## src/rtl/led_pwm_dimmer.sv

```systemverilog
// Four-button LED dimmer: debounced count/brightness buttons drive a pattern counter and a PWM duty level.
// Define LED_BREATHE_EN to add the automatic triangle "breathing" ramp of the duty level.
module led_pwm_dimmer #(
  parameter int N_LED           = 4,
  parameter int PWM_PERIOD      = 200,
  parameter int N_LEVELS        = 5,
  parameter int LVL_W           = 3,
  parameter int MIN_HIGH        = 10,
  parameter int DEBOUNCE_CYCLES = 150,
  parameter int BREATHE_STEP    = 64
) (
  input  logic             clk,
  input  logic             reset_n,
  input  logic [3:0]       usr_btn,
  input  logic             breathe,
  output logic [N_LED-1:0] usr_led,
  output logic             pwm_out,
  output logic [N_LED-1:0] led_count,
  output logic [LVL_W-1:0] duty_level
);

  localparam int CW = $clog2(PWM_PERIOD + 1);
  localparam int DW = $clog2(DEBOUNCE_CYCLES + 1);
  localparam logic [LVL_W-1:0] TOP_LVL = LVL_W'(N_LEVELS - 1);

  logic [3:0]    sync1, sync2, stable, press;
  logic [DW-1:0] mis_cnt [4];
  logic [CW-1:0] pwm_cnt, active_high;
  logic [CW-1:0] high_tbl [N_LEVELS];
  logic          period_end;

  // High-time table is pure constants; level 0 gets a floor so the LEDs never go fully dark.
  for (genvar g = 0; g < N_LEVELS; g++) begin : g_tbl
    localparam int H = (g == 0) ? MIN_HIGH : (PWM_PERIOD * g) / (N_LEVELS - 1);
    assign high_tbl[g] = CW'(H);
  end

  always_ff @(posedge clk or posedge reset_n) begin
    if (reset_n) begin
      sync1  <= '0;
      sync2  <= '0;
      stable <= '0;
      press  <= '0;
      for (int b = 0; b < 4; b++) mis_cnt[b] <= '0;
    end else begin
      sync1 <= usr_btn;
      sync2 <= sync1;
      press <= '0;
      for (int b = 0; b < 4; b++) begin
        if (sync2[b] == stable[b]) begin
          mis_cnt[b] <= '0;
        end else if (mis_cnt[b] == DW'(DEBOUNCE_CYCLES - 1)) begin
          mis_cnt[b] <= '0;
          stable[b]  <= sync2[b];
          press[b]   <= sync2[b];
        end else begin
          mis_cnt[b] <= mis_cnt[b] + 1'b1;
        end
      end
    end
  end

  always_ff @(posedge clk or posedge reset_n) begin
    if (reset_n) begin
      led_count <= '0;
    end else if (press[1] && !press[0] && led_count != '1) begin
      led_count <= led_count + 1'b1;
    end else if (press[0] && !press[1] && led_count != '0) begin
      led_count <= led_count - 1'b1;
    end
  end

  assign period_end = (pwm_cnt == CW'(PWM_PERIOD - 1));

`ifdef LED_BREATHE_EN
  localparam int SW = $clog2(BREATHE_STEP + 1);
  logic          breathe_q, dir_up;
  logic [SW-1:0] step_cnt;
`else
  logic unused_breathe;
  localparam int unused_breathe_step = BREATHE_STEP;
  assign unused_breathe = breathe;
`endif

  // While breathing, the ramp owns duty_level and the brightness buttons are ignored.
  always_ff @(posedge clk or posedge reset_n) begin
    if (reset_n) begin
      duty_level <= TOP_LVL;
`ifdef LED_BREATHE_EN
      breathe_q  <= 1'b0;
      dir_up     <= 1'b1;
      step_cnt   <= '0;
`endif
    end else begin
`ifdef LED_BREATHE_EN
      breathe_q <= breathe;
      if (breathe) begin
        if (!breathe_q) begin
          dir_up   <= 1'b1;
          step_cnt <= '0;
        end else if (period_end) begin
          if (step_cnt == SW'(BREATHE_STEP - 1)) begin
            step_cnt <= '0;
            if (dir_up) begin
              if (duty_level == TOP_LVL) begin
                dir_up     <= 1'b0;
                duty_level <= duty_level - 1'b1;
              end else begin
                duty_level <= duty_level + 1'b1;
              end
            end else begin
              if (duty_level == '0) begin
                dir_up     <= 1'b1;
                duty_level <= duty_level + 1'b1;
              end else begin
                duty_level <= duty_level - 1'b1;
              end
            end
          end else begin
            step_cnt <= step_cnt + 1'b1;
          end
        end
      end else
`endif
      if (press[3] && !press[2] && duty_level != TOP_LVL) begin
        duty_level <= duty_level + 1'b1;
      end else if (press[2] && !press[3] && duty_level != '0) begin
        duty_level <= duty_level - 1'b1;
      end
    end
  end

  // active_high only reloads at the period boundary so a level change never creates a runt pulse.
  always_ff @(posedge clk or posedge reset_n) begin
    if (reset_n) begin
      pwm_cnt     <= '0;
      active_high <= CW'(PWM_PERIOD);
      pwm_out     <= 1'b0;
    end else begin
      pwm_out <= (pwm_cnt < active_high);
      if (period_end) begin
        pwm_cnt     <= '0;
        active_high <= high_tbl[duty_level];
      end else begin
        pwm_cnt <= pwm_cnt + 1'b1;
      end
    end
  end

  assign usr_led = led_count & {N_LED{pwm_out}};

endmodule

```

## config.mk

```make
export PLATFORM = ihp-sg13g2
export DESIGN_NAME = led_pwm_dimmer
export DESIGN_NICKNAME = d
export VERILOG_FILES = /design/src/rtl/led_pwm_dimmer.sv
export SDC_FILE = /design/constraint.sdc
export NUM_CORES = 1
export LEC_CHECK = 0
export ABC_AREA = 1
export ABC_CLOCK_PERIOD_IN_PS = 2800
export BUFFER_PORTS_ARGS = -buffer_cell sg13g2_buf_2
export CORE_UTILIZATION = 60
export CTS_BUF_LIST = sg13g2_buf_4
export DETAILED_ROUTE_END_ITERATION = 6
export PLACE_DENSITY = 0.81
export SLEW_MARGIN = 10
export SYNTH_ARGS = -nofsm -noshare
export SYNTH_HDL_FRONTEND = slang
export SYNTH_SLANG_ARGS = --single-unit
```

## constraint.sdc

```tcl
create_clock -name clk -period 2.8 [get_ports clk]
set_input_delay 0.14 -clock clk [delete_from_list [all_inputs] [get_ports clk]]
set_output_delay 0.14 -clock clk [all_outputs]
set_load 0.01 [all_outputs]
```

==> results_dict.tcl, run 1 <==
set metrics [dict create \
    antenna_found_initial 0 \
    period_minus_slack_ns 1.06 \
    ys_ff_latch 71 \
    yosys.area.top_type "dfrbpq_1" \
    relSlewSlack 0.915 \
    row_count 25 \
    cp.required_ns 2.96 \
    clockBufferDepth 2 \
    fin_crit_sh 0.378 \
    timing.rr.end "pwm_cnt[7]" \
    violations "fanout limit" \
    grt_max_degree 17 \
    setup_violations 0 \
    path_cells "inv_4 -> nor4_2 -> nand2_2 -> nor2_2 -> inv_1 -> o21ai_1 -> a21oi_1" \
    htreeDepth 4 \
    fp.coreArea_um2 9340 \
    cts.clk_slew.worst_paths_ns 0.04 \
    layout_setup_ws_ns 1.74 \
    num_tap_cells 0 \
    start_util 0.636 \
    portBuffers 17 \
    rrSetupSlack_ns 1.74 \
    mostFrequentLayoutCells "inv_1, dfrbpq_1, nor2_1" \
    die_h_um 135 \
    slew_violations 0 \
    min_path_type "input pin to async pin" \
    grt_remaining_overflow 0 \
    clock.fmax_mhz 945 \
    dpl.hpwl_um 5860 \
    drtAntennaViolNets 0 \
    syn_area_um2 5940 \
    worst_ep_arrival_time_ns 1.22 \
    worstMarginPinSlew_ns 0.213 \
    status "complete, but fails checks" \
    io_pins 19 \
    clkLatencyLatePin_ns 0.28 \
    cts_inserted_buffers 17 \
    rsz0062_at_grt "false" \
    ys.warnings.count 1 \
    fin_nets 421 \
    crit_family "simple AND/OR/NAND/NOR gates" \
    drc_errors 0 \
    cts_tree "done" \
    finalInstanceArea_um2 6540 \
    antenna_cells 0 \
    synth_area_leaders "dfrbpq_1, inv_1, nor2_1" \
    hold_viol 0 \
    cp_slowest_cell "dfrbpq_1" \
    fin_util 0.700 \
    drv_fanout 1 \
    finalPower_mw 1.88 \
    syn_inst 363 \
    power.density_nw_per_um2 287 \
    cpPeakStageDelay_ns 0.25 \
    grt_first_pass_wirelength_um 13000 \
    crit_cells 7 \
    cts-root-buf "buf_4" \
    crit_path_end_kind "flop" \
    drive_above_1_share 0.185 \
    cts.repair.resized 0 \
    path_max_fanout 7 \
    via_count 2360 \
    synth_top_area_frac 0.585 \
    post_drt_via_cell_ratio 5.61 \
    syn_nets 370 \
    post_drt_wl_per_cell_um 18.2 \
    reg2regPathDepth 7 \
    path_class "flop to flop" \
    gp_congestion 0.480 \
    tns_ns 0 \
    dieArea_um2 18100 \
    cts_sinks 71 \
    syn2layout_area_growth_pct 10.0 \
    rr_startpoint "pwm_cnt[7]" \
    ys.flop_type "dfrbpq_1" \
    drtPass1Iterations 6 \
    drt_iter0_drc 112 \
    final_common_cell "inv_1" \
    synth.avg_cell_area_um2 16.4 \
    ys_types 25 \
    cap_violations 0 \
    synth.yosys.seq_area_share 0.585 \
    setup.worst_path.end "pwm_cnt[7]" \
    dieWidth_um 135 \
    ir_worst_vdd_uv 3320 \
    critPathBufInv 2 \
    dpl_worst_slack_ns 1.70 \
    grt_use_total 0.0643 \
    crit_path_start "pwm_cnt[7]" \
    grt_pass1_vias 2349 \
    p_leak_nw 210 \
    startpoint_type "flop" \
    placed_area_um2 6180 \
    skew_ns 0.00488 \
    drt-total-wl_um 7680 \
    cts_setup_buffers 0 \
]
## synth_stat cells (6+ instances only)
library cell / n
nand2_2: 20
nand2_1: 29
xnor2_1: 9
nor2_1: 44
nor2_2: 13
nor3_1: 33
nor4_1: 6
dfrbpq_1: 71
a21oi_1: 7
nand3_1: 6
inv_1: 68
o21ai_1: 24
## metal layers
metal | track usage | vias up | wire (um)
Metal2 | 0.170 | 1013 | 4340
Metal4 | 0 | 0 | 125
Metal5 | 0 | - | 0
Metal1 | - | 1314 | -
Metal3 | 0.0959 | 33 | 3220
## stage by stage
stage          std cells  hold WS (ns)
2_1_floorplan        363         0.172
3_3_place_gp         391         0.184
3_5_place_dp         391         0.184
4_1_cts              421         0.132
5_1_grt              421         0.112
6_report             421         0.143
## worst reg2reg max path: stages, from the launching register on
cell and delay [ns]:
dfrbpq_1 0.25, inv_4 0.05, nor4_2 0.16, nand2_2 0.09, nor2_2 0.14, inv_1 0.14, o21ai_1 0.07, a21oi_1 0.05
## layout make-up
cell class              instances  area, um^2
clock buffers                  17         247
clock inverters                 9        49.0
fillers                       427        2810
inverters                      74         421
multi-input cells             218        2040
flip-flops and latches         71        3480
repair buffers                 32         299
## power breakdown
part / total [mW] / switching, mW / internal (mW)
Clock: 0.457 / 0.227 / 0.230
Sequential: 1.38 / 0.00743 / 1.38
Combinational: 0.0381 / 0.0243 / 0.0137
## registers in the layout, indices dropped and copies added, names as in the netlist
signal / flops
press: 4
duty_level: 3
led_count: 4
pwm_out: 1
mis_cnt: 32
sync2: 4
active_high: 7
pwm_cnt: 8
stable: 4
sync1: 4
## logic make-up after synthesis
logic type	count (synthesis)	synth area share
buffers and inverters	74	0.0708
XOR/XNOR	13	0.0318
AO/OA/AOI/OAI	37	0.0592
flip-flops	71	0.585
AND/OR/NAND/NOR	168	0.253
## worst min path at each step
stage | start | end | slack, ns | cells after the start
finish | reset_n | pwm_cnt[3] | 0.14 | 2
detailed placement | sync1[2] | sync2[2] | 0.18 | 0
global placement | sync1[0] | sync2[0] | 0.18 | 0
CTS | reset_n | pwm_cnt[3] | 0.13 | 2
floorplan | usr_btn[0] | sync1[0] | 0.17 | 0
global route | reset_n | sync1[0] | 0.11 | 2
## timing repair
item                                   in CTS  in global routing
hold buffers                                4                  0
endpoints found under the hold margin       4                  0
setup endpoints to repair                   0                  0
Power figures use the tool's default switching activity.
==> inputs of run 2 (changes only) <==
--- a/config.mk
+++ b/config.mk
@@ -6,12 +6,12 @@
 export NUM_CORES = 1
 export LEC_CHECK = 0
 export ABC_AREA = 1
-export ABC_CLOCK_PERIOD_IN_PS = 2800
+export ABC_CLOCK_PERIOD_IN_PS = 850
 export BUFFER_PORTS_ARGS = -buffer_cell sg13g2_buf_2
-export CORE_UTILIZATION = 60
+export CORE_UTILIZATION = 55
 export CTS_BUF_LIST = sg13g2_buf_4
 export DETAILED_ROUTE_END_ITERATION = 6
-export PLACE_DENSITY = 0.81
+export PLACE_DENSITY = 0.78
 export SLEW_MARGIN = 10
 export SYNTH_ARGS = -nofsm -noshare
 export SYNTH_HDL_FRONTEND = slang
==> constraint.sdc (replaced) <==
create_clock -name clk -period 0.85 [get_ports clk]
set_input_delay 0.0425 -clock clk [delete_from_list [all_inputs] [get_ports clk]]
set_output_delay 0.0425 -clock clk [all_outputs]
set_load 0.01 [all_outputs]
==> run 2 against run 1 <==
The run ends with fanout limit, setup timing unresolved; fmax increased by 11%; first-iteration DRC count is 51% higher; routed wire length grew 30%; clock power rose to 3.3 times the previous value; critical path type unchanged; largest power group unchanged.
==> results_dict.tcl, run 2 (synthesis gave the netlist of run 1 again) <==
set metrics [dict create \
    layout_setup_ws_ns -0.103 \
    stdcell_count 512 \
    htreeDepth 4 \
    rr_startpoint "led_count[2]" \
    cp_slowest_cell "dfrbpq_2" \
    cap_violations 0 \
    cpPeakStageDelay_ns 0.20 \
    fin_nets 512 \
    antenna_cells 0 \
    largest_reg_flops 32 \
    startpoint_type "flop" \
    worst_ep_arrival_time_ns 1.12 \
    whs_path_depth 0 \
    portBuffers 17 \
    fill_cells 445 \
    worstHoldStart "sync1[2]" \
    syn2layout_area_growth_pct 29.7 \
    status "complete, but fails checks" \
    cts_sinks 71 \
    cts-root-buf "buf_4" \
    rsz0062_at_grt "true" \
    path_class "flop to flop" \
    hold_viol 0 \
    worstMarginPinSlew_ns 0.228 \
    holdPathEnd "sync2[2]" \
    multi_input_area_um2 2360 \
    drive_above_1_share 0.406 \
    dp.cells 446 \
    drt_iter0_drc 169 \
    setup_violations 26 \
    fp.coreArea_um2 10600 \
    top_regs "mis_cnt: 32 flops, pwm_cnt: 8 flops, active_high: 7 flops" \
    dieArea_um2 19300 \
    slew_violations 0 \
    drt-total-wl_um 10000 \
    post_drt_via_cell_ratio 5.44 \
    grt_first_pass_wirelength_um 15300 \
    cts_inserted_buffers 17 \
    min_path_type "flop to flop" \
    num_tap_cells 0 \
    drtPass1Iterations 5 \
    path_cells "nand2_2 -> inv_2 -> nand2_2 -> nand2_2 -> nand2_2 -> o21ai_1 -> nand2_2 -> nand3_1 -> nand3_1 -> nand2_1" \
    rrSetupSlack_ns -0.10 \
    grt_max_degree 17 \
    clkLatencyLatePin_ns 0.28 \
    grt_use_total 0.0687 \
    seq_area_um2 3520 \
    path_max_fanout 4 \
    skew_ns 0.00386 \
    start_util 0.562 \
    dieWidth_um 139 \
    row_count 27 \
    ir_worst_vdd_uv 7100 \
    dpl_worst_slack_ns -0.0843 \
    wl_metal3_um 3700 \
    via_count 2784 \
    power.density_nw_per_um2 813 \
    drv_fanout 1 \
    timing.rr.end "led_count[3]" \
    period_minus_slack_ns 0.953 \
    grt_pass1_vias 2771 \
    fin_crit_sh 1.12 \
    post_drt_wl_per_cell_um 19.5 \
    die_h_um 139 \
    violations "fanout limit, setup timing" \
    gp_congestion 0.480 \
    wl_metal4_um 307 \
    antenna_found_initial 0 \
    cts_tree "done" \
    critPathBufInv 1 \
    fin_util 0.728 \
    cp.required_ns 1.02 \
    drtAntennaViolNets 0 \
    crit_path_end_kind "flop" \
    grt_remaining_overflow 0 \
    drc_errors 0 \
    relSlewSlack 0.909 \
    final_common_cell "buf_1" \
    clock.fmax_mhz 1050 \
    crit_family "simple AND/OR/NAND/NOR gates" \
    mostFrequentLayoutCells "buf_1, inv_1, dfrbpq_1" \
    regMostFlops "mis_cnt" \
    cts.clk_slew.worst_paths_ns 0.04 \
    clockBufferDepth 2 \
    tns_ns -1.08 \
    p_leak_nw 236 \
    io_pins 19 \
    crit_top_cell "nand2_2" \
    reg2regPathDepth 10 \
    metal2_length_um 5990 \
    placed_area_um2 6620 \
    dpl.hpwl_um 6620 \
    finalInstanceArea_um2 7710 \
]
[run 2: cell count changes in the layout (fill, tap and decap cells not counted), sizes merged]
cell / before / now
dlygate4sd3: 4 / 5
buf: 45 / 135
[run 2: how the worst max path moves through the flow]
stage	startpoint	to	slack, ns	cells past startpoint
after floorplan	led_count[1]	led_count[3]	-0.03	11
after global placement	led_count[3]	led_count[3]	-0.01	9
after detailed placement	pwm_cnt[4]	active_high[5]	-0.08	5
after CTS	pwm_cnt[7]	active_high[5]	-0.07	6
after global routing	led_count[2]	led_count[3]	-0.19	10
final	led_count[2]	led_count[3]	-0.10	10
[run 2: metrics by stage]
step | power, mW | hold slack, ns
after global placement | 4.74 | 0.133
after floorplan | 4.68 | 0.0747
after detailed placement | 4.75 | 0.135
after global routing | 6.46 | 0.199
final | 6.27 | 0.197
after CTS | 6.26 | 0.197
[run 2: power by group]
part	total (mW)	internal (mW)	switching, mW
Sequential	4.57	4.55	0.0256
Combinational	0.185	0.0752	0.110
Clock	1.51	0.758	0.751
[run 2: layout make-up]
class / count / share of cell area
flip-flops and latches: 71 / 0.457
clock inverters: 9 / 0.00636
repair buffers: 123 / 0.139
clock buffers: 17 / 0.0320
inverters: 74 / 0.0605
multi-input cells: 218 / 0.306
[run 2: per-layer routing]
layer / up-vias / track usage / share of wire
Metal5: - / 0 / 0.00070
Metal2: 1214 / 0.190 / 0.60
Metal3: 69 / 0.0966 / 0.37
Metal1: 1499 / - / -
Metal4: 2 / 0 / 0.031
[run 2: worst reg2reg max path, stage by stage, from the launching register on]
cell	delay, ns
dfrbpq_2	0.20
nand2_2	0.05
inv_2	0.03
nand2_2	0.05
nand2_2	0.06
nand2_2	0.06
o21ai_1	0.09
nand2_2	0.09
nand3_1	0.06
nand3_1	0.09
nand2_1	0.04
[run 2: what timing repair did]
action	4_1_cts	5_1_grt
hold buffers	5	0
pin swaps	17	31
gates resized for setup	32	85
setup buffers	16	26
setup endpoints to repair	29	55
hold endpoints to repair	8	0
==> inputs of run 3 (changes only) <==
--- a/config.mk
+++ b/config.mk
@@ -8,10 +8,10 @@
 export ABC_AREA = 1
 export ABC_CLOCK_PERIOD_IN_PS = 850
 export BUFFER_PORTS_ARGS = -buffer_cell sg13g2_buf_2
-export CORE_UTILIZATION = 55
+export CORE_UTILIZATION = 25
 export CTS_BUF_LIST = sg13g2_buf_4
 export DETAILED_ROUTE_END_ITERATION = 6
-export PLACE_DENSITY = 0.78
+export PLACE_DENSITY = 0.44
 export SLEW_MARGIN = 10
 export SYNTH_ARGS = -nofsm -noshare
 export SYNTH_HDL_FRONTEND = slang
==> run 3 against run 2 <==
The run still ends with fanout limit, setup timing unresolved; critical path type unchanged; total power up 0.73%; fmax up 3.2%; clock skew up 0.0021 ns; clock power up 3%; sequential power about the same; global-route usage down 3.2 points; critical endpoint is now led_count[2]; first-iteration DRC count down 34%; largest power group unchanged.
==> results_dict.tcl, run 3 (synthesis gave the netlist of run 1 again) <==
set metrics [dict create \
    dieArea_um2 35800 \
    metal2_length_um 5310 \
    antenna_found_initial 0 \
    wl_metal4_um 81 \
    grt_first_pass_wirelength_um 15400 \
    fp.coreArea_um2 23200 \
    setup_violations 13 \
    worst_hold_slack_ns 0.195 \
    swShare 0.147 \
    cts_tree "done" \
    fin_crit_sh 1.09 \
    top_regs "mis_cnt: 32 flops, pwm_cnt: 8 flops, active_high: 7 flops" \
    row_count 40 \
    drt-total-wl_um 9350 \
    dpl_worst_slack_ns -0.0724 \
    cp.required_ns 1.02 \
    p_leak_nw 998 \
    cts_sinks 71 \
    power.density_nw_per_um2 822 \
    period_minus_slack_ns 0.924 \
    post_drt_wl_per_cell_um 18.1 \
    p_sw_mw 0.931 \
    worst_ep_arrival_time_ns 1.09 \
    portBuffers 17 \
    clockBufferDepth 2 \
    min_path_type "flop to flop" \
    relSlewSlack 0.915 \
    crit_path_end_kind "flop" \
    wl_metal3_um 3960 \
    layout_setup_ws_ns -0.0736 \
    drc_errors 0 \
    ir_worst_vdd_uv 7470 \
    grt_use_total 0.0372 \
    p_seq_frac 0.724 \
    io_pins 19 \
    largest_reg_flops 32 \
    die_h_um 189 \
    startpoint_type "flop" \
    path_class "flop to flop" \
    drtPass1Iterations 4 \
    rsz0062_at_grt "true" \
    slew_violations 0 \
    clkLatencyLatePin_ns 0.29 \
    drv_fanout 1 \
    cap_violations 0 \
    drt_iter0_drc 111 \
    antenna_cells 0 \
    via_count 2621 \
    cts-root-buf "buf_4" \
    path_max_fanout 5 \
    drtAntennaViolNets 0 \
    clock.fmax_mhz 1080 \
    status "complete, but fails checks" \
    grt_pass1_vias 2732 \
    violations "fanout limit, setup timing" \
    internal_power_mw 5.38 \
    cts_inserted_buffers 17 \
    hold_viol 0 \
    htreeDepth 4 \
    grt_remaining_overflow 0 \
    drive_above_1_share 0.358 \
    syn2layout_area_growth_pct 29.3 \
    post_drt_via_cell_ratio 5.07 \
    clkPwrFrac 0.248 \
    regMostFlops "mis_cnt" \
    dieWidth_um 189 \
    fin_nets 517 \
    worstMarginPinSlew_ns 0.213 \
    start_util 0.256 \
    gp_congestion 0.455 \
    dp.cells 473 \
    final_common_cell "buf_1" \
    cts.clk_slew.worst_paths_ns 0.04 \
    num_tap_cells 0 \
    mostFrequentLayoutCells "buf_1, inv_1, dfrbpq_1" \
    comb_power_share 0.029 \
    stdcell_count 517 \
    dpl.hpwl_um 6780 \
    skew_ns 0.00598 \
    grt_max_degree 17 \
]
run 3: power by group through the flow:
stage	Sequential, mW	Combinational, mW	Clock (mW)
floorplan	4.60	0.0789	0
global placement	4.61	0.148	0
global route	4.56	0.202	1.78
finish	4.57	0.180	1.56
detailed placement	4.61	0.150	0
CTS	4.56	0.166	1.63
run 3: path summary, 6_finish.rpt:
kind / cells past startpoint / to / from / slack (ns)
min in group asynchronous: 3 / mis_cnt[26] / reset_n / 0.35
setup / recovery: 8 / led_count[2] / press[1] / -0.07
hold reg to reg: 0 / sync2[3] / sync1[3] / 0.20
max in group asynchronous: 5 / pwm_cnt[5] / reset_n / 0.16
setup reg to reg: 8 / led_count[2] / press[1] / -0.07
hold / removal: 0 / sync2[3] / sync1[3] / 0.20
run 3: cell type report:
class / count / area (um^2)
clock buffers: 17 / 247
repair buffers: 128 / 1140
multi-input cells: 218 / 2280
clock inverters: 9 / 49.0
flip-flops and latches: 71 / 3520
inverters: 74 / 454
fillers: 1567 / 15500
run 3: per-layer routing:
metal	track usage	share of wire
Metal2	0.0939	0.57
Metal5	0	0
Metal4	0	0.0087
Metal3	0.0586	0.42
run 3: timing repair:
action | CTS | global route
hold buffers | 5 | 0
setup endpoints to repair | 29 | 51
pin swaps | 14 | 19
resized for setup | 28 | 62
setup buffers | 3 | 13
hold endpoints to repair | 5 | 0
run 3: worst max-delay path, cell delays in order (launching register included):
cell and delay, ns:
dfrbpq_1 0.18, inv_2 0.03, nor2_2 0.08, nand2_2 0.10
nand2_2 0.05, o21ai_1 0.11, buf_1 0.10, o21ai_1 0.10
o21ai_1 0.06
run 3: through the flow:
| step | utilization | area (um^2) | TNS, ns | power, mW |
|---|---|---|---|---|
| 2_1_floorplan | - | 5960 | -0.0488 | 4.68 |
| 3_3_place_gp | 0.295 | 6850 | -0.351 | 4.75 |
| 3_5_place_dp | 0.295 | 6850 | -0.670 | 4.76 |
| 4_1_cts | 0.316 | 7330 | -0.555 | 6.36 |
| 5_1_grt | 0.331 | 7680 | -2.06 | 6.54 |
| 6_report | 0.331 | 7680 | -0.377 | 6.31 |
